==> config.mk <==
export PLATFORM = asap7
export DESIGN_NAME = systolic_seq_ctrl_flat
export DESIGN_NICKNAME = d
export VERILOG_FILES = /design/src/rtl/systolic_seq_ctrl_pkg.sv /design/src/rtl/systolic_seq_ctrl_if.sv /design/src/rtl/systolic_operand_store.sv /design/src/rtl/systolic_seq_ctrl.sv /design/src/flat_wrapper.sv
export SDC_FILE = /design/constraint.sdc
export NUM_CORES = 1
export LEC_CHECK = 0
export BUFFER_PORTS_ARGS = -buffer_cell BUFx4_ASAP7_75t_R
export CAP_MARGIN = 5
export CORE_AREA = 1 1 36.1 36.3
export CORNER = WC
export DETAILED_ROUTE_END_ITERATION = 10
export DIE_AREA = 0 0 37.1 37.3
export PLACE_DENSITY = 0.87
export REMOVE_ABC_BUFFERS = 1
export SYNTH_ARGS = -nofsm -noshare
export SYNTH_HDL_FRONTEND = slang
export SYNTH_SLANG_ARGS = --single-unit
==> constraint.sdc <==
# times in ps, capacitances in fF
create_clock -name clk -period 790 [get_ports clk]
set_clock_uncertainty 10 [all_clocks]
set_input_delay 237 -clock clk [delete_from_list [all_inputs] [get_ports clk]]
set_output_delay 237 -clock clk [all_outputs]
set_load 5 [all_outputs]
==> src/rtl/systolic_seq_ctrl_pkg.sv <==
// Shared types and sizing helpers for the systolic array sequencer.
// Imported by the interface, the operand store and the top.
package systolic_seq_ctrl_pkg;

    typedef enum logic [1:0] {
        S_IDLE,
        S_CLEAR,
        S_FEED,
        S_DONE
    } state_t;

    localparam logic SEL_A = 1'b0;
    localparam logic SEL_B = 1'b1;

    function automatic int feed_len(input int n);
        return 3 * n - 2;
    endfunction

    function automatic int idx_w(input int n);
        return (n > 1) ? $clog2(n) : 1;
    endfunction

    function automatic int cnt_w(input int n);
        return (feed_len(n) > 1) ? $clog2(feed_len(n)) : 1;
    endfunction

    localparam int N_DEF    = 4;
    localparam int DW_DEF   = 32;
    localparam int FEED_LEN = feed_len(N_DEF);
    localparam int IDX_W    = idx_w(N_DEF);
    localparam int CNT_W    = cnt_w(N_DEF);

endpackage

==> src/rtl/systolic_seq_ctrl_if.sv <==
// Host-side load/start port and array-side operand buses
// of the systolic sequencer, bundled with master/slave views.
interface systolic_seq_ctrl_if #(
    parameter int DW = 32,
    parameter int N  = 4
);
    import systolic_seq_ctrl_pkg::*;

    localparam int IW = idx_w(N);

    logic              wr_en;
    logic              wr_sel;
    logic [2*IW-1:0]   wr_addr;
    logic [DW-1:0]     wr_data;
    logic              start;
    logic              accumulate;
    logic              busy;
    logic              done;
    logic              wr_err;
    logic              array_clr;
    logic [N*DW-1:0]   west;
    logic [N*DW-1:0]   north;

    modport master (
        output wr_en, wr_sel, wr_addr, wr_data,
        output start, accumulate,
        input  busy, done, wr_err, array_clr,
        input  west, north
    );

    modport slave (
        input  wr_en, wr_sel, wr_addr, wr_data,
        input  start, accumulate,
        output busy, done, wr_err, array_clr,
        output west, north
    );

endinterface

==> src/rtl/systolic_operand_store.sv <==
// NxN operand register file: one write port, N skew-indexed read
// ports. A same-cycle write is forwarded to matching read ports.
module systolic_operand_store
    import systolic_seq_ctrl_pkg::*;
#(
    parameter  int DW = 32,
    parameter  int N  = 4,
    localparam int IW = idx_w(N)
) (
    input  logic            clk,
    input  logic            we,
    input  logic [IW-1:0]   wr_row,
    input  logic [IW-1:0]   wr_col,
    input  logic [DW-1:0]   wr_data,
    input  logic [N*IW-1:0] rd_row,
    input  logic [N*IW-1:0] rd_col,
    output logic [N*DW-1:0] rd_data
);

    logic [DW-1:0] mem [N][N];

    // Operand write; contents survive reset by design.
    always_ff @(posedge clk) begin
        if (we) begin
            mem[wr_row][wr_col] <= wr_data;
        end
    end

    // Read ports with write-through so a load issued alongside
    // start is seen by the very first wavefront.
    always_comb begin
        rd_data = '0;
        for (int p = 0; p < N; p++) begin
            if (we &&
                rd_row[p*IW +: IW] == wr_row &&
                rd_col[p*IW +: IW] == wr_col) begin
                rd_data[p*DW +: DW] = wr_data;
            end else begin
                rd_data[p*DW +: DW] =
                    mem[rd_row[p*IW +: IW]][rd_col[p*IW +: IW]];
            end
        end
    end

endmodule

==> src/rtl/systolic_seq_ctrl.sv <==
// Sequencer for the NxN output-stationary systolic array: holds
// A and B, clears the array and drives skewed operand wavefronts.
module systolic_seq_ctrl
    import systolic_seq_ctrl_pkg::*;
#(
    parameter int DW = 32,
    parameter int N  = 4
) (
    input  logic clk,
    input  logic rst,
    systolic_seq_ctrl_if.slave bus
);

    localparam int IW   = idx_w(N);
    localparam int CW   = cnt_w(N);
    localparam int LAST = feed_len(N) - 1;

    state_t          state;
    state_t          state_nxt;
    logic [CW-1:0]   t;
    logic [CW-1:0]   t_nxt;
    logic            idle;
    logic            a_we;
    logic            b_we;
    logic [IW-1:0]   wr_row;
    logic [IW-1:0]   wr_col;
    logic [N*IW-1:0] a_row;
    logic [N*IW-1:0] a_col;
    logic [N*IW-1:0] b_row;
    logic [N*IW-1:0] b_col;
    logic [N-1:0]    a_ok;
    logic [N-1:0]    b_ok;
    logic [N*DW-1:0] a_rd;
    logic [N*DW-1:0] b_rd;
    logic [N*DW-1:0] west_nxt;
    logic [N*DW-1:0] north_nxt;
    logic [N*DW-1:0] west_q;
    logic [N*DW-1:0] north_q;
    logic            clr_q;
    logic            err_q;

    assign idle   = (state == S_IDLE);
    assign wr_row = bus.wr_addr[2*IW-1:IW];
    assign wr_col = bus.wr_addr[IW-1:0];
    assign a_we   = bus.wr_en && idle && (bus.wr_sel == SEL_A);
    assign b_we   = bus.wr_en && idle && (bus.wr_sel == SEL_B);

    systolic_operand_store #(.DW(DW), .N(N)) u_store_a (
        .clk     (clk),
        .we      (a_we),
        .wr_row  (wr_row),
        .wr_col  (wr_col),
        .wr_data (bus.wr_data),
        .rd_row  (a_row),
        .rd_col  (a_col),
        .rd_data (a_rd)
    );

    systolic_operand_store #(.DW(DW), .N(N)) u_store_b (
        .clk     (clk),
        .we      (b_we),
        .wr_row  (wr_row),
        .wr_col  (wr_col),
        .wr_data (bus.wr_data),
        .rd_row  (b_row),
        .rd_col  (b_col),
        .rd_data (b_rd)
    );

    // Next state and feed counter.
    always_comb begin
        state_nxt = state;
        t_nxt     = '0;
        unique case (state)
            S_IDLE: begin
                if (bus.start) begin
                    state_nxt = bus.accumulate ? S_FEED : S_CLEAR;
                end
            end
            S_CLEAR: state_nxt = S_FEED;
            S_FEED: begin
                if (t == CW'(LAST)) begin
                    state_nxt = S_DONE;
                end else begin
                    t_nxt = t + CW'(1);
                end
            end
            S_DONE:  state_nxt = S_IDLE;
            default: state_nxt = S_IDLE;
        endcase
    end

    // Skewed element selection for the cycle being entered; the
    // difference is signed so negative offsets never alias.
    always_comb begin
        int d;
        a_row     = '0;
        a_col     = '0;
        b_row     = '0;
        b_col     = '0;
        a_ok      = '0;
        b_ok      = '0;
        west_nxt  = '0;
        north_nxt = '0;
        for (int k = 0; k < N; k++) begin
            d = int'(t_nxt) - k;
            a_ok[k] = (d >= 0) && (d < N);
            b_ok[k] = a_ok[k];
            a_row[k*IW +: IW] = IW'(k);
            a_col[k*IW +: IW] = d[IW-1:0];
            b_row[k*IW +: IW] = d[IW-1:0];
            b_col[k*IW +: IW] = IW'(k);
            if (state_nxt == S_FEED && a_ok[k]) begin
                west_nxt[k*DW +: DW] = a_rd[k*DW +: DW];
            end
            if (state_nxt == S_FEED && b_ok[k]) begin
                north_nxt[k*DW +: DW] = b_rd[k*DW +: DW];
            end
        end
    end

    // State register and feed counter.
    always_ff @(posedge clk or negedge rst) begin
        if (!rst) begin
            state <= S_IDLE;
            t     <= '0;
        end else begin
            state <= state_nxt;
            t     <= t_nxt;
        end
    end

    // Registered array-facing outputs; array held clear in reset.
    always_ff @(posedge clk or negedge rst) begin
        if (!rst) begin
            west_q  <= '0;
            north_q <= '0;
            clr_q   <= 1'b1;
            err_q   <= 1'b0;
        end else begin
            west_q  <= west_nxt;
            north_q <= north_nxt;
            clr_q   <= (state_nxt == S_CLEAR);
            err_q   <= bus.wr_en && !idle;
        end
    end

    assign bus.busy      = !idle;
    assign bus.done      = (state == S_DONE);
    assign bus.wr_err    = err_q;
    assign bus.array_clr = clr_q;
    assign bus.west      = west_q;
    assign bus.north     = north_q;

endmodule
==> src/flat_wrapper.sv <==
// flat-port wrapper written by rule: the top's interface ports become plain ports
module systolic_seq_ctrl_flat import systolic_seq_ctrl_pkg::*;
#(
    parameter int DW = 32,
    parameter int N  = 4
)
  (clk, rst, bus_wr_en, bus_wr_sel, bus_wr_addr, bus_wr_data, bus_start, bus_accumulate, bus_busy, bus_done, bus_wr_err, bus_array_clr, bus_west, bus_north);
  systolic_seq_ctrl_if #(.DW(DW), .N(N)) bus_i ();
  input  logic clk;
  input  logic rst;
  input wire logic [$bits(bus_i.wr_en)-1:0] bus_wr_en;
  input wire logic [$bits(bus_i.wr_sel)-1:0] bus_wr_sel;
  input wire logic [$bits(bus_i.wr_addr)-1:0] bus_wr_addr;
  input wire logic [$bits(bus_i.wr_data)-1:0] bus_wr_data;
  input wire logic [$bits(bus_i.start)-1:0] bus_start;
  input wire logic [$bits(bus_i.accumulate)-1:0] bus_accumulate;
  output wire logic [$bits(bus_i.busy)-1:0] bus_busy;
  output wire logic [$bits(bus_i.done)-1:0] bus_done;
  output wire logic [$bits(bus_i.wr_err)-1:0] bus_wr_err;
  output wire logic [$bits(bus_i.array_clr)-1:0] bus_array_clr;
  output wire logic [$bits(bus_i.west)-1:0] bus_west;
  output wire logic [$bits(bus_i.north)-1:0] bus_north;
  assign bus_i.wr_en = bus_wr_en;
  assign bus_i.wr_sel = bus_wr_sel;
  assign bus_i.wr_addr = bus_wr_addr;
  assign bus_i.wr_data = bus_wr_data;
  assign bus_i.start = bus_start;
  assign bus_i.accumulate = bus_accumulate;
  assign bus_busy = bus_i.busy;
  assign bus_done = bus_i.done;
  assign bus_wr_err = bus_i.wr_err;
  assign bus_array_clr = bus_i.array_clr;
  assign bus_west = bus_i.west;
  assign bus_north = bus_i.north;
  systolic_seq_ctrl #(.DW(DW), .N(N)) u_core (.clk(clk), .rst(rst), .bus(bus_i));
endmodule
== After elaboration in Yosys (flattened, before gate mapping) ==
Memories as Yosys holds them, arrays and structs flattened.
Index checks and enable logic that the tools add are counted.
Cells by class
  add/sub/neg operators: 4
  multipliers: 0
  div/mod/pow operators: 0
  $lt $le $gt $ge: 14
  equality and inequality tests: 20
  shift-type cells: 0
  muxes and demuxes: 40
  bitwise gates (word level): 6
  reductions and logical operators: 33
Operators by type and width (number)
  32-bit 2-to-1 mux: 25
  32-bit binary-select mux with 2-bit select: 4
  128-bit 2-to-1 mux: 2
  32-bit by 1-bit >= comparator with 1-bit output (second input constant): 3
  32-bit by 4-bit less-than comparator with 1-bit output (second input constant): 3
  32-bit demux with 2-bit select: 1
  1-bit logical AND: 29
  2-bit equality test: 8
  3-bit >= comparator (second input constant): 5
  2-bit NOT with 3-bit output: 5
  4-bit by 2-bit subtractor with 5-bit output (second input constant): 2
  2-bit equality test (first input constant): 4
  4-bit 2-to-1 mux: 2
  2-bit one-hot mux with 4 select lines: 1
  2-bit equality test (second input constant): 3
  2-bit logical NOT: 3
  2-bit 2-to-1 mux: 3
  4-bit by 1-bit subtractor with 5-bit output (second input constant): 1
  4-bit by 1-bit adder with 4-bit output (second input constant): 1
  1-bit by 2-bit equality test with 1-bit output (first input constant): 2
  2-bit by 1-bit equality test with 1-bit output (second input constant): 2
  4-bit equality test (second input constant): 1
  4-bit by 1-bit >= comparator with 1-bit output (second input constant): 1
  4-bit by 3-bit less-than comparator with 1-bit output (second input constant): 1
  4 further kinds: 5
Storage, ports and cells
  bits in registers: 264
  bits in latches: 0
  bits in writable memories: 1024
  memory bits (read-only): 0
  input port bits: 42
  output and inout port bits: 260
  logic and storage cells: 125
  memories kept: 2
Memories
  u_core.u_store_a.mem: depth 4, bits a word 128, read ports 4, clocked after Yosys merged registers in 0, wr ports 1, RTL line systolic_operand_store.sv:20  | logic [DW-1:0] mem [N][N];
  u_core.u_store_b.mem: depth 4, bits a word 128, read ports 4, clocked after Yosys merged registers in 0, wr ports 1, RTL line systolic_operand_store.sv:20

== Depth between registers and ports, before layout ==
Gate-level depths: netlist of run 1.
  word-level depth: 10
  mapped depth: 9
  mapped depth without buffers: 6

== Modules after synthesis ==
A second synthesis of run 1 with hierarchy kept.
Second synthesis, totals
  cells, all modules: 12417
  area, all modules: 1401.590 µm²
Modules (own cells, without submodules)
  systolic_operand_store (u_core.u_store_a): instances 1, cells an instance 5693, area an instance 619.650 µm², seq. area each 149.299 µm²
  systolic_operand_store (u_core.u_store_b): instances 1, cells an instance 5692, area an instance 619.402 µm², seq. area each 149.299 µm²
  systolic_seq_ctrl: instances 1, cells an instance 1032, area an instance 162.538 µm², seq. area each 100.077 µm²

== Worst setup path after synthesis of run 1 ==
OpenSTA, ideal clock, no wires.
  kind: input to register
  start: input bus_wr_addr[1]
  end: register u_core.north_q[2], in the netlist u_core.bus.north[2]
  library setup time: 10.6 ps
  arrival: 613.7 ps
  data required time: 769.4 ps
  setup slack: 155.7 ps
  cell stages on the path: 8
  buffers on the path: 3
  cells stage by stage: BUFx3 -> OR2x2 -> OR5x1 -> BUFx2 -> OR2x2 -> AO21x1 -> OA211x2 -> BUFx6f
Between the ends
  cells in the longest elaborated chain, start to end: 4
Ends and longest elaborated chain
  start: declaration: RTL line flat_wrapper.sv:13  | input wire logic [$bits(bus_i.wr_addr)-1:0] bus_wr_addr;
  2-bit logical NOT: RTL line systolic_operand_store.sv:36  | rd_col[p*IW +: IW] == wr_col) begin
  1-bit logical AND: RTL line systolic_operand_store.sv:35  | rd_row[p*IW +: IW] == wr_row &&
  32-bit 2-to-1 mux: RTL line systolic_operand_store.sv:34  | if (we &&
  32-bit 2-to-1 mux: RTL line systolic_seq_ctrl.sv:116  | if (state_nxt == S_FEED && b_ok[k]) begin
  via u_core.north_nxt[2]: RTL line systolic_seq_ctrl.sv:36  | logic [N*DW-1:0] north_nxt;
  end signal: assignment: RTL line systolic_seq_ctrl.sv:142  | north_q <= north_nxt;
  end: declaration: RTL line systolic_seq_ctrl.sv:38  | logic [N*DW-1:0] north_q;
The timed path passes the listed nets, and every way through them passes these cells.

== Final worst setup path of run 1 ==
  start: register u_core.state[0]
  end: output bus_busy
Between the ends
  cells in the longest elaborated chain, start to end: 2
Ends and longest elaborated chain
  start: declaration: RTL line systolic_seq_ctrl.sv:18  | state_t state;
  start signal: assignment: RTL line systolic_seq_ctrl.sv:128  | state <= state_nxt;
  2-bit logical NOT: RTL line systolic_seq_ctrl.sv:42  | assign idle = (state == S_IDLE);
  1-bit logical NOT: RTL line systolic_seq_ctrl.sv:148  | assign bus.busy = !idle;
  end: declaration: RTL line flat_wrapper.sv:17  | output wire logic [$bits(bus_i.busy)-1:0] bus_busy;
Every way passes these cells.

==> results.yml, run 1 <==
status:
  status: "complete, no violations"
worst_setup_path:
  cp.required_ps: 543
  worstSetupPathType: "register to primary output"
  worst_setup_path_start_kind: "register"
  critPathCaptureType: "primary output"
  reg2reg_slack_ps: 74
  crit_fanout: 12
  critPathMaxStageDelay_ps: 167
  crit_family: "flip-flops"
  cp_num_buf_inv: 2
  cp.arrival_ps: 472
  r2r.worst_path.cells: 6
  path_cells: "AND2x4, INVx1, BUFx4"
  r2r_start: "u_core.t[1]"
  r2r-end: "u_core.bus.west[28]"
  cp_slowest_cell: "DFFASRHQNx1"
floorplanning:
  io_pins: 302
  fp.dieW_um: 37.1
  fp.dieH_um: 37.3
  start_util_pct: 65.6
  rows: 130
  core_area_um2: 1230
  die-area_um2: 1380
synth:
  yosys_warnings: 1
  yosysSeqAreaShare_pct: 49.4
  synthTopCellsByArea: "DFFHQNx1 37%, DFFASRHQNx1 12%, AO21x1 12%"
  syn_avg_cell_area_um2: 0.138
  synth_top_area_share_pct: 37.0
  ys_top_cells_by_count: "1140 x AO21x1, 1024 x DFFHQNx1, 927 x NOR2x1"
  async_flop_share_pct: 20.5
  yosys.cell_count.top_type: "AO21x1"
  synth_cell_types: 41
  synth_flop_cell: "DFFHQNx1"
  syn_inst: 5858
  ys_ff_latch: 1288
  netlist.top_cell.by_area: "DFFHQNx1"
  mappedNetlistArea_um2: 807
grt:
  grt_max_degree: 100
  grt_use_total_pct: 14.3
  grt_pass1_wl_mm: 25.6
  first_global_vias: 46300
  grt.overflow.total: 0
power:
  pwr-share-seq_pct: 38.5
  power_density_nw_per_um2: 7490
  leakagePower_nw: 9880
  p_int_mw: 4.19
  clock_power_share_pct: 16.8
  power.switching_mw: 2.19
  comb_power_share_pct: 44.7
  p_sw_share_pct: 34.3
  vdd_drop_max_mv: 4.49
final_layout:
  drive_above_1_share_pct: 21.6
  syn_to_final_growth_pct: 5.77
  antenna_cells: 0
  nets: 6059
route:
  wl_m3_mm: 8.46
  totalWireLength_mm: 16.9
  drt_iter0_drc: 1536
  drc: 0
  dr_total_vias: 51900
  wl_m4_mm: 2.43
  viasPerCell: 8.11
  wl_per_cell_um: 2.64
  wl_m2_mm: 5.60
  first_pass_iters: 5
  ant_nets: 0
cts:
  cts-root-buf: "BUFx8"
  numCtsBuffers: 69
  post_cts_resized: 0
  path_clk_slew_ps: 24
  h-tree-depth: 3
  tritoncts: "built"
  cts-hold-fix-buffers: 0
  clock_sinks: 1288
  worstSkewPairLatency_ps: 148
  postCtsSetupRepairBufs: 0
  clk_path_buf_depth: 3
timing:
  setup_viol: 0
  fin_crit_sh_pct: 91.1
  slew_violations: 0
  hold_ws_ps: 73.6
  max_freq_mhz: 1390
  tightest_slew_ps: 274
  fin_crit_ps: 719
  worst_slack_ps: 70.6
  relSlewSlack_pct: 14.5
  rsz0062_at_grt: "no"
  hold_viol_final: 0
placed_design:
  io_buffers: 301
  post-place-ws_ps: 69.6
  gp_congestion: 0.579
  hpwl_mm: 10.1
min_path:
  hold_depth: 1
  hold_class: "register to register"
  hold-path-endpoint: "u_core.u_store_b.mem[3][95]"
  min-delay-start: "u_core.u_store_b.mem[3][95]"
run:
  max_cap_viol_count: 0
==> worst reg2reg max path: cells and delay by family (launching register included) <==
| family | cells | stage delay, ps |
|---|---|---|
| flops | 1 | 151 |
| buf+inv | 2 | 213 |
| compound gates | 4 | 303 |
==> placed cells by master (no fill, tap or decap), types with 3 or more instances in the layout <==
master,n
AND2x2,126
AND3x1,139
AND4x1,3
AO211x2,5
AO21x1,1138
AO221x1,35
AO222x2,96
AO33x2,31
AOI211x1,65
AOI21x1,68
AOI221x1,3
BUFx10,9
BUFx16f,64
BUFx2,58
BUFx3,15
BUFx4,300
BUFx4f,7
BUFx5,25
BUFx6f,53
BUFx8,13
DFFASRHQNx1,264
DFFHQNx1,1024
INVx1,597
INVx2,3
INVx3,7
INVx5,5
INVx6,3
NAND2x1,118
NOR2x1,927
OA211x2,98
OA21x2,154
OA222x2,62
OA31x2,31
OAI21x1,96
OR2x2,128
OR3x1,8
OR4x1,7
TIEHIx1,264
==> layout make-up <==
class                      instances  area (um2)
fill                            5783         376
clock buffer                     108        26.9
multi-input combinational       3353         333
tie                              264        11.5
tap                              326        9.51
sequential                      1288         399
timing repair buffer             438        46.0
clock inverter                    16        1.90
inverter                         603        26.6
==> metal layers <==
metal / share of wire [%] / global-route usage (%) / vias up
M1: - / - / 19400
M2: 33 / 33.8 / 28200
M3: 50 / 30.3 / 3869
M4: 14 / 3.14 / 404
M5: 2.5 / 2.58 / 2
M6: 0.012 / 0 / 0
M7: 0 / 0 / -
==> per-stage QoR <==
| stage | util [%] | std cells | power [mW] | area [um2] | TNS (ps) |
|---|---|---|---|---|---|
| final | 69.4 | 6396 | 6.39 | 854 | 0 |
| after global routing | 69.4 | 6396 | 6.57 | 854 | 0 |
| after CTS | 69.4 | 6396 | 6.38 | 854 | 0 |
| after detailed placement | 67.1 | 6272 | 5.34 | 825 | 0 |
| after global placement | 67.1 | 6272 | 5.31 | 825 | 0 |
| after floorplan | - | 5508 | 4.81 | 770 | -936717 |
==> power by group through the flow <==
stage / combinational (mW) / clock, mW / sequential (mW)
after detailed placement: 2.83 / 0 / 2.51
final: 2.86 / 1.08 / 2.46
after floorplan: 2.34 / 0 / 2.47
after global routing: 2.97 / 1.12 / 2.48
after global placement: 2.81 / 0 / 2.50
after CTS: 2.84 / 1.07 / 2.46
==> flip-flops by register name (all words and copies together), names as in the netlist <==
| signal | flops |
|---|---|
| u_core.u_store_a.mem | 512 |
| u_core.t | 4 |
| u_core.bus.wr_err | 1 |
| u_core.bus.array_clr | 1 |
| u_core.u_store_b.mem | 512 |
| u_core.bus.north | 128 |
| u_core.state | 2 |
| u_core.bus.west | 128 |
==> worst max-delay path by stage <==
stage               startpoint                          end  slack, ps  cells after the start
2_1_floorplan      u_core.t[1]           u_core.bus.west[0]      -3037                      5
3_3_place_gp    bus_wr_addr[1]  u_core.u_store_b.mem[3][91]         73                      8
3_5_place_dp    bus_wr_addr[1]  u_core.u_store_b.mem[3][71]         70                      8
4_1_cts        u_core.state[0]                     bus_busy         57                      3
5_1_grt        u_core.state[0]                     bus_busy         44                      3
6_report       u_core.state[0]                     bus_busy         71                      3
==> cells by family (layout without fill, tap and decap cells) <==
logic type	Yosys count	after routing	share of synthesized area, %
simple gates	1467	1467	16.0
compound gates	1885	1885	25.2
other cells	1	264	0.00542
xor+xnor	1	1	0.0199
buf+inv	1216	1165	9.40
flops	1288	1288	49.4
No activity file was read; power rests on OpenSTA's default activity.
==> inputs of run 2 (changes only) <==
--- a/config.mk
+++ b/config.mk
@@ -7,11 +7,12 @@
 export LEC_CHECK = 0
 export BUFFER_PORTS_ARGS = -buffer_cell BUFx4_ASAP7_75t_R
 export CAP_MARGIN = 5
-export CORE_AREA = 1 1 36.1 36.3
+export CORE_AREA = 1 1 39.5 39.7
 export CORNER = WC
 export DETAILED_ROUTE_END_ITERATION = 10
-export DIE_AREA = 0 0 37.1 37.3
-export PLACE_DENSITY = 0.87
+export DIE_AREA = 0 0 40.5 40.7
+export GPL_ROUTABILITY_DRIVEN = 0
+export PLACE_DENSITY = 0.77
 export REMOVE_ABC_BUFFERS = 1
 export SYNTH_ARGS = -nofsm -noshare
 export SYNTH_HDL_FRONTEND = slang
==> constraint.sdc (replaced) <==
# times in ps, capacitances in fF
create_clock -name clk -period 610 [get_ports clk]
set_clock_uncertainty 10 [all_clocks]
set_input_delay 183 -clock clk [delete_from_list [all_inputs] [get_ports clk]]
set_output_delay 183 -clock clk [all_outputs]
set_load 5 [all_outputs]
==> results.yml, run 2 (synthesis results as in run 1) <==
status:
  status: "finished with violations"
  failed_checks: "slew limit"
final_layout:
  drive_above_1_share_pct: 23.1
  antenna_cells: 0
  syn_to_final_growth_pct: 7.67
  nets: 6176
  final_area_um2: 869
  multiInputGateArea_um2: 333
  final_cell_mix: "1138 x AO21x1, 1024 x DFFHQNx1, 927 x NOR2x1"
  ff_latch_area_um2: 399
  instances_no_fill: 6551
  fill_cells: 7142
  top_regs: "u_core.u_store_a.mem: 512 flops, u_core.u_store_b.mem: 512 flops"
  final_common_cell: "AO21x1"
route:
  drc: 0
  wl_per_cell_um: 2.77
  drt_iter0_drc: 1524
  first_pass_iters: 4
  dr_total_vias: 52500
  viasPerCell: 8.02
  totalWireLength_mm: 18.1
  ant_nets: 0
worst_setup_path:
  r2r_start: "u_core.state[0]"
  path_cells: "BUFx2, INVx1, OR3x1, INVx8, BUFx5, AO222x2, OA211x2"
  worstSetupPathType: "register to register"
  cp_slowest_cell: "DFFASRHQNx1"
  reg2reg_slack_ps: 7
  crit_fanout: 62
  critPathCaptureType: "register"
  r2r.worst_path.cells: 7
  r2r-end: "u_core.bus.north[30]"
  critPathMaxStageDelay_ps: 104
  cp.required_ps: 734
  worst_setup_path_start_kind: "register"
  cp.arrival_ps: 727
power:
  p_sw_share_pct: 34.3
  power.switching_mw: 2.90
  leakagePower_nw: 10300
  comb_power_share_pct: 44.7
  clock_power_share_pct: 17.6
  p_int_mw: 5.53
  pwr-share-seq_pct: 37.7
  finalPower_mw: 8.44
  power_density_nw_per_um2: 9700
  vdd_drop_max_mv: 4.87
grt:
  grt_pass1_wl_mm: 26.9
  first_global_vias: 46200
  m2_usage_pct: 32.0
  m4_usage_pct: 2.75
  grt_use_total_pct: 12.9
  grt.overflow.total: 0
  grt_busiest_layer: "M2"
  grt_max_degree: 99
  use_m3_pct: 26.2
floorplanning:
  io_pins: 302
  start_util_pct: 54.4
  fp.dieW_um: 40.5
  fp.dieH_um: 40.7
  core_area_um2: 1480
  rows: 143
  die-area_um2: 1650
placed_design:
  hpwl_mm: 11.5
  post-place-ws_ps: 11.9
  dp.cells: 6415
  placed_cell_area_um2: 837
  io_buffers: 301
timing:
  slew_violations: 32
  rsz0062_at_grt: "no"
  hold_viol_final: 0
  max_freq_mhz: 1660
  fin_crit_ps: 603
  tightest_slew_ps: 346
  relSlewSlack_pct: -8.09
  fin_crit_sh_pct: 98.9
  worst_slack_ps: 6.51
  finalSetupTns_ps: 0
  setup_viol: 0
min_path:
  hold_class: "input port to asynchronous set/reset pin"
cts:
  cts-root-buf: "BUFx8"
  numCtsBuffers: 71
  h-tree-depth: 3
  clk_path_buf_depth: 3
  path_clk_slew_ps: 25
  tritoncts: "built"
  cts-hold-fix-buffers: 0
  worstSkewPairLatency_ps: 156
  clock_sinks: 1288
run:
  max_cap_viol_count: 0
==> run 2: cell types whose count changed in the layout (fill, tap and decap cells not counted), sizes merged <==
cell / change
CKINVDC: +1
BUF: +122
==> run 2: timing repair <==
action	4_1_cts	5_1_grt
endpoints found under the setup margin	2	44
cloned	0	0
gates resized for setup	3	2
setup buffers	2	2
==> run 2: worst max path at each step <==
stage	from	to	slack, ps	depth (start not counted)
6_report	u_core.state[0]	u_core.bus.north[30]	7	7
5_1_grt	u_core.state[0]	u_core.bus.north[49]	0.2	8
4_1_cts	u_core.state[0]	bus_busy	10	4
3_5_place_dp	bus_wr_en	u_core.u_store_b.mem[2][20]	12	8
3_3_place_gp	bus_wr_en	u_core.u_store_b.mem[2][6]	15	8
2_1_floorplan	u_core.t[1]	u_core.bus.west[0]	-3217	5
==> run 2: final cells by class <==
cell class / count / share of cell area (%)
clock buffer: 115 / 3.37
sequential: 1288 / 45.9
inverter: 603 / 3.07
tap: 358 / 1.20
tie: 264 / 1.33
timing repair buffer: 553 / 6.62
multi-input combinational: 3353 / 38.3
clock inverter: 17 / 0.267
==> run 2: power groups by stage <==
| stage | registers, mW | logic [mW] | clock network [mW] |
|---|---|---|---|
| final | 3.18 | 3.77 | 1.48 |
| after global placement | 3.24 | 3.72 | 0 |
| after CTS | 3.18 | 3.76 | 1.48 |
| after floorplan | 3.21 | 2.74 | 0 |
| after global routing | 3.21 | 3.92 | 1.54 |
| after detailed placement | 3.24 | 3.75 | 0 |
==> run 2: per-stage QoR <==
stage	utilization [%]	hold slack [ps]
4_1_cts	58.5	7.39
3_3_place_gp	56.4	71.6
5_1_grt	58.6	6.24
3_5_place_dp	56.4	72.8
2_1_floorplan	-	69.5
6_report	58.6	18.9
==> run 2: critical path: cells and delay by family, from the launching register on <==
kind	cells	cell delay (ps)
buffers and inverters	4	251
AOI/OAI and AO/OA	2	129
DFF	1	104
and+or+nand+nor	1	73
==> run 2: layer usage <==
| layer | share of wire (%) | routed length (um) |
|---|---|---|
| M4 | 13 | 2270 |
| M3 | 48 | 8780 |
| M5 | 1.8 | 331 |
| M7 | 0 | 0 |
| M6 | 0.099 | 18 |
| M2 | 37 | 6720 |
==> inputs of run 3 (changes only) <==
--- a/config.mk
+++ b/config.mk
@@ -5,14 +5,15 @@
 export SDC_FILE = /design/constraint.sdc
 export NUM_CORES = 1
 export LEC_CHECK = 0
-export BUFFER_PORTS_ARGS = -buffer_cell BUFx4_ASAP7_75t_R
+export ABC_AREA = 1
+export BUFFER_PORTS_ARGS = -buffer_cell BUFx2_ASAP7_75t_R
 export CAP_MARGIN = 5
-export CORE_AREA = 1 1 39.5 39.7
+export CORE_AREA = 1 1 41 41.2
 export CORNER = WC
 export DETAILED_ROUTE_END_ITERATION = 10
-export DIE_AREA = 0 0 40.5 40.7
+export DIE_AREA = 0 0 42 42.2
 export GPL_ROUTABILITY_DRIVEN = 0
-export PLACE_DENSITY = 0.77
+export PLACE_DENSITY = 0.78
 export REMOVE_ABC_BUFFERS = 1
 export SYNTH_ARGS = -nofsm -noshare
 export SYNTH_HDL_FRONTEND = slang
==> results.yml, run 3 <==
grt:
  grt.overflow.total: 0
  use_m3_pct: 28.1
  grt_max_degree: 65
  first_global_vias: 52400
  grt_use_total_pct: 13.8
  m4_usage_pct: 3.79
  m2_usage_pct: 33.7
  grt_busiest_layer: "M2"
  grt_pass1_wl_mm: 30.7
min_path:
  hold_class: "input port to asynchronous set/reset pin"
final_layout:
  top_regs: "u_core.u_store_a.mem: 512 flops, u_core.u_store_b.mem: 512 flops"
  syn_to_final_growth_pct: 8.17
  final_common_cell: "NOR2x1"
  final_cell_mix: "1334 x NOR2x1, 1024 x DFFHQNx1, 740 x NAND2x1"
  fill_cells: 8133
  drive_above_1_share_pct: 20.0
  ff_latch_area_um2: 399
  antenna_cells: 0
  nets: 7219
  post-route-util_pct: 60.2
  multiInputGateArea_um2: 421
timing:
  slew_violations: 0
  tightest_slew_ps: 271
  hold_viol_final: 0
  finalSetupTns_ps: 0
  worst_slack_ps: 17.1
  relSlewSlack_pct: 15.2
  setup_viol: 0
  max_freq_mhz: 1690
  fin_crit_ps: 593
  fin_crit_sh_pct: 97.2
  rsz0062_at_grt: "no"
synth:
  ys_top_cells_by_count: "1334 x NOR2x1, 1024 x DFFHQNx1, 740 x NAND2x1"
  synth_top_area_share_pct: 33.6
  mappedNetlistArea_um2: 888
  synth_flop_cell: "DFFHQNx1"
  yosys_warnings: 1
  netlist.top_cell.by_area: "DFFHQNx1"
  yosys.cell_count.top_type: "NOR2x1"
  ys_ff_latch: 1288
  synthTopCellsByArea: "DFFHQNx1 34%, NOR2x1 13%, DFFASRHQNx1 11%"
  synth_cell_types: 28
  async_flop_share_pct: 20.5
  syn_inst: 6758
  yosysSeqAreaShare_pct: 44.9
  syn_avg_cell_area_um2: 0.131
floorplanning:
  fp.dieH_um: 42.2
  start_util_pct: 55.6
  rows: 148
  io_pins: 302
  die-area_um2: 1770
  core_area_um2: 1600
  fp.dieW_um: 42
cts:
  worstSkewPairLatency_ps: 154
  clk_path_buf_depth: 3
  h-tree-depth: 3
  cts-root-buf: "BUFx8"
  clock_sinks: 1288
  path_clk_slew_ps: 24
  numCtsBuffers: 72
  tritoncts: "built"
status:
  status: "complete, no violations"
route:
  drc: 0
  totalWireLength_mm: 20.7
  dr_total_vias: 58900
  viasPerCell: 7.74
  ant_nets: 0
  first_pass_iters: 4
  drt_iter0_drc: 1189
  wl_per_cell_um: 2.72
power:
  power_density_nw_per_um2: 9810
  vdd_drop_max_mv: 4.34
  leakagePower_nw: 11500
worst_setup_path:
  crit_fanout: 5
  critPathMaxStageDelay_ps: 129
  path_cells: "BUFx3, NOR2x1, BUFx2"
  worst_setup_path_start_kind: "register"
  cp_slowest_cell: "DFFASRHQNx1"
  critPathCaptureType: "primary output"
  cp.arrival_ps: 400
  reg2reg_slack_ps: 19
  worstSetupPathType: "register to primary output"
  cp.required_ps: 417
placed_design:
  io_buffers: 301
  hpwl_mm: 13.7
  post-place-ws_ps: 17.0
run:
  max_cap_viol_count: 0
-- run 3: changes by cell type after synthesis, moves of 128 or more --
cell	change
NAND2x1	+622
AO21x1	-658
AOI21x1	+541
NOR2x1	+407
OA21x2	+424
OR2x2	-128
-- run 3: worst paths after layout --
check / from / cells after the start / end
min reg2reg: u_core.u_store_a.mem[1][59] / 2 / u_core.u_store_a.mem[1][59]
min: rst / 1 / u_core.bus.north[61]
max in group asynchronous: rst / 2 / u_core.bus.north[94]
max reg2reg: u_core.state[0] / 9 / u_core.bus.north[23]
min in group clk: bus_wr_en / 2 / u_core.bus.wr_err
max: u_core.state[0] / 3 / bus_done
-- run 3: logic make-up (layout without fill, tap and decap cells) --
kind of cell / after synthesis / after routing / synth area share [%]
and+or+nand+nor: 2392 / 2392 / 24.8
AOI/OAI and AO/OA: 1899 / 1899 / 22.6
DFF: 1288 / 1288 / 44.9
buffers and inverters: 1176 / 1392 / 7.70
xor gates and xnor gates: 2 / 2 / 0.0361
other: 1 / 264 / 0.00492
-- run 3: power by group --
group | switching (mW) | internal, mW | total [mW] | leakage (nW)
Clock | 0.690 | 0.829 | 1.52 | 673
Combinational | 3.14 | 1.87 | 5.02 | 6990
Sequential | 0.243 | 2.64 | 2.89 | 3850
-- run 3: metrics by stage --
step / cells / instance area, um2 / hold WS [ps] / power (mW)
4_1_cts: 7606 / 961 / 24.3 / 9.42
3_3_place_gp: 7470 / 928 / 86.1 / 7.89
5_1_grt: 7608 / 961 / 19.2 / 9.73
6_report: 7608 / 961 / 30.9 / 9.43
3_5_place_dp: 7470 / 928 / 86.3 / 7.94
2_1_floorplan: 6459 / 858 / 84.4 / 6.23
-- run 3: final cells by class --
type / instances / area share, %
clock buffers: 121 / 3.20
inverters: 614 / 2.83
tie cells: 264 / 1.20
flip-flops and latches: 1288 / 41.5
well taps: 371 / 1.13
clock inverters: 13 / 0.184
multi-input cells: 4293 / 43.8
repair buffers: 644 / 6.12
-- run 3: routing by layer --
metal | vias to the layer above | wire length (um)
M7 | - | 0
M6 | 0 | 9
M5 | 4 | 329
M4 | 358 | 2920
M3 | 3823 | 10100
M2 | 32800 | 7350
M1 | 21900 | -
-- run 3: worst max-delay path: cells and delay by family, from the launching register on --
kind          cells  cell delay, ps
buf+inv           2              95
simple gates      1              22
flops             1             129
-- run 3: repair_timing --
item | 4_1_cts | 5_1_grt
setup buffers | 2 | 2
gates cloned | 0 | 0
pin swaps | 0 | 1
hold buffers | 0 | 0
endpoints found under the setup margin | 1 | 57
gates resized for setup | 0 | 1
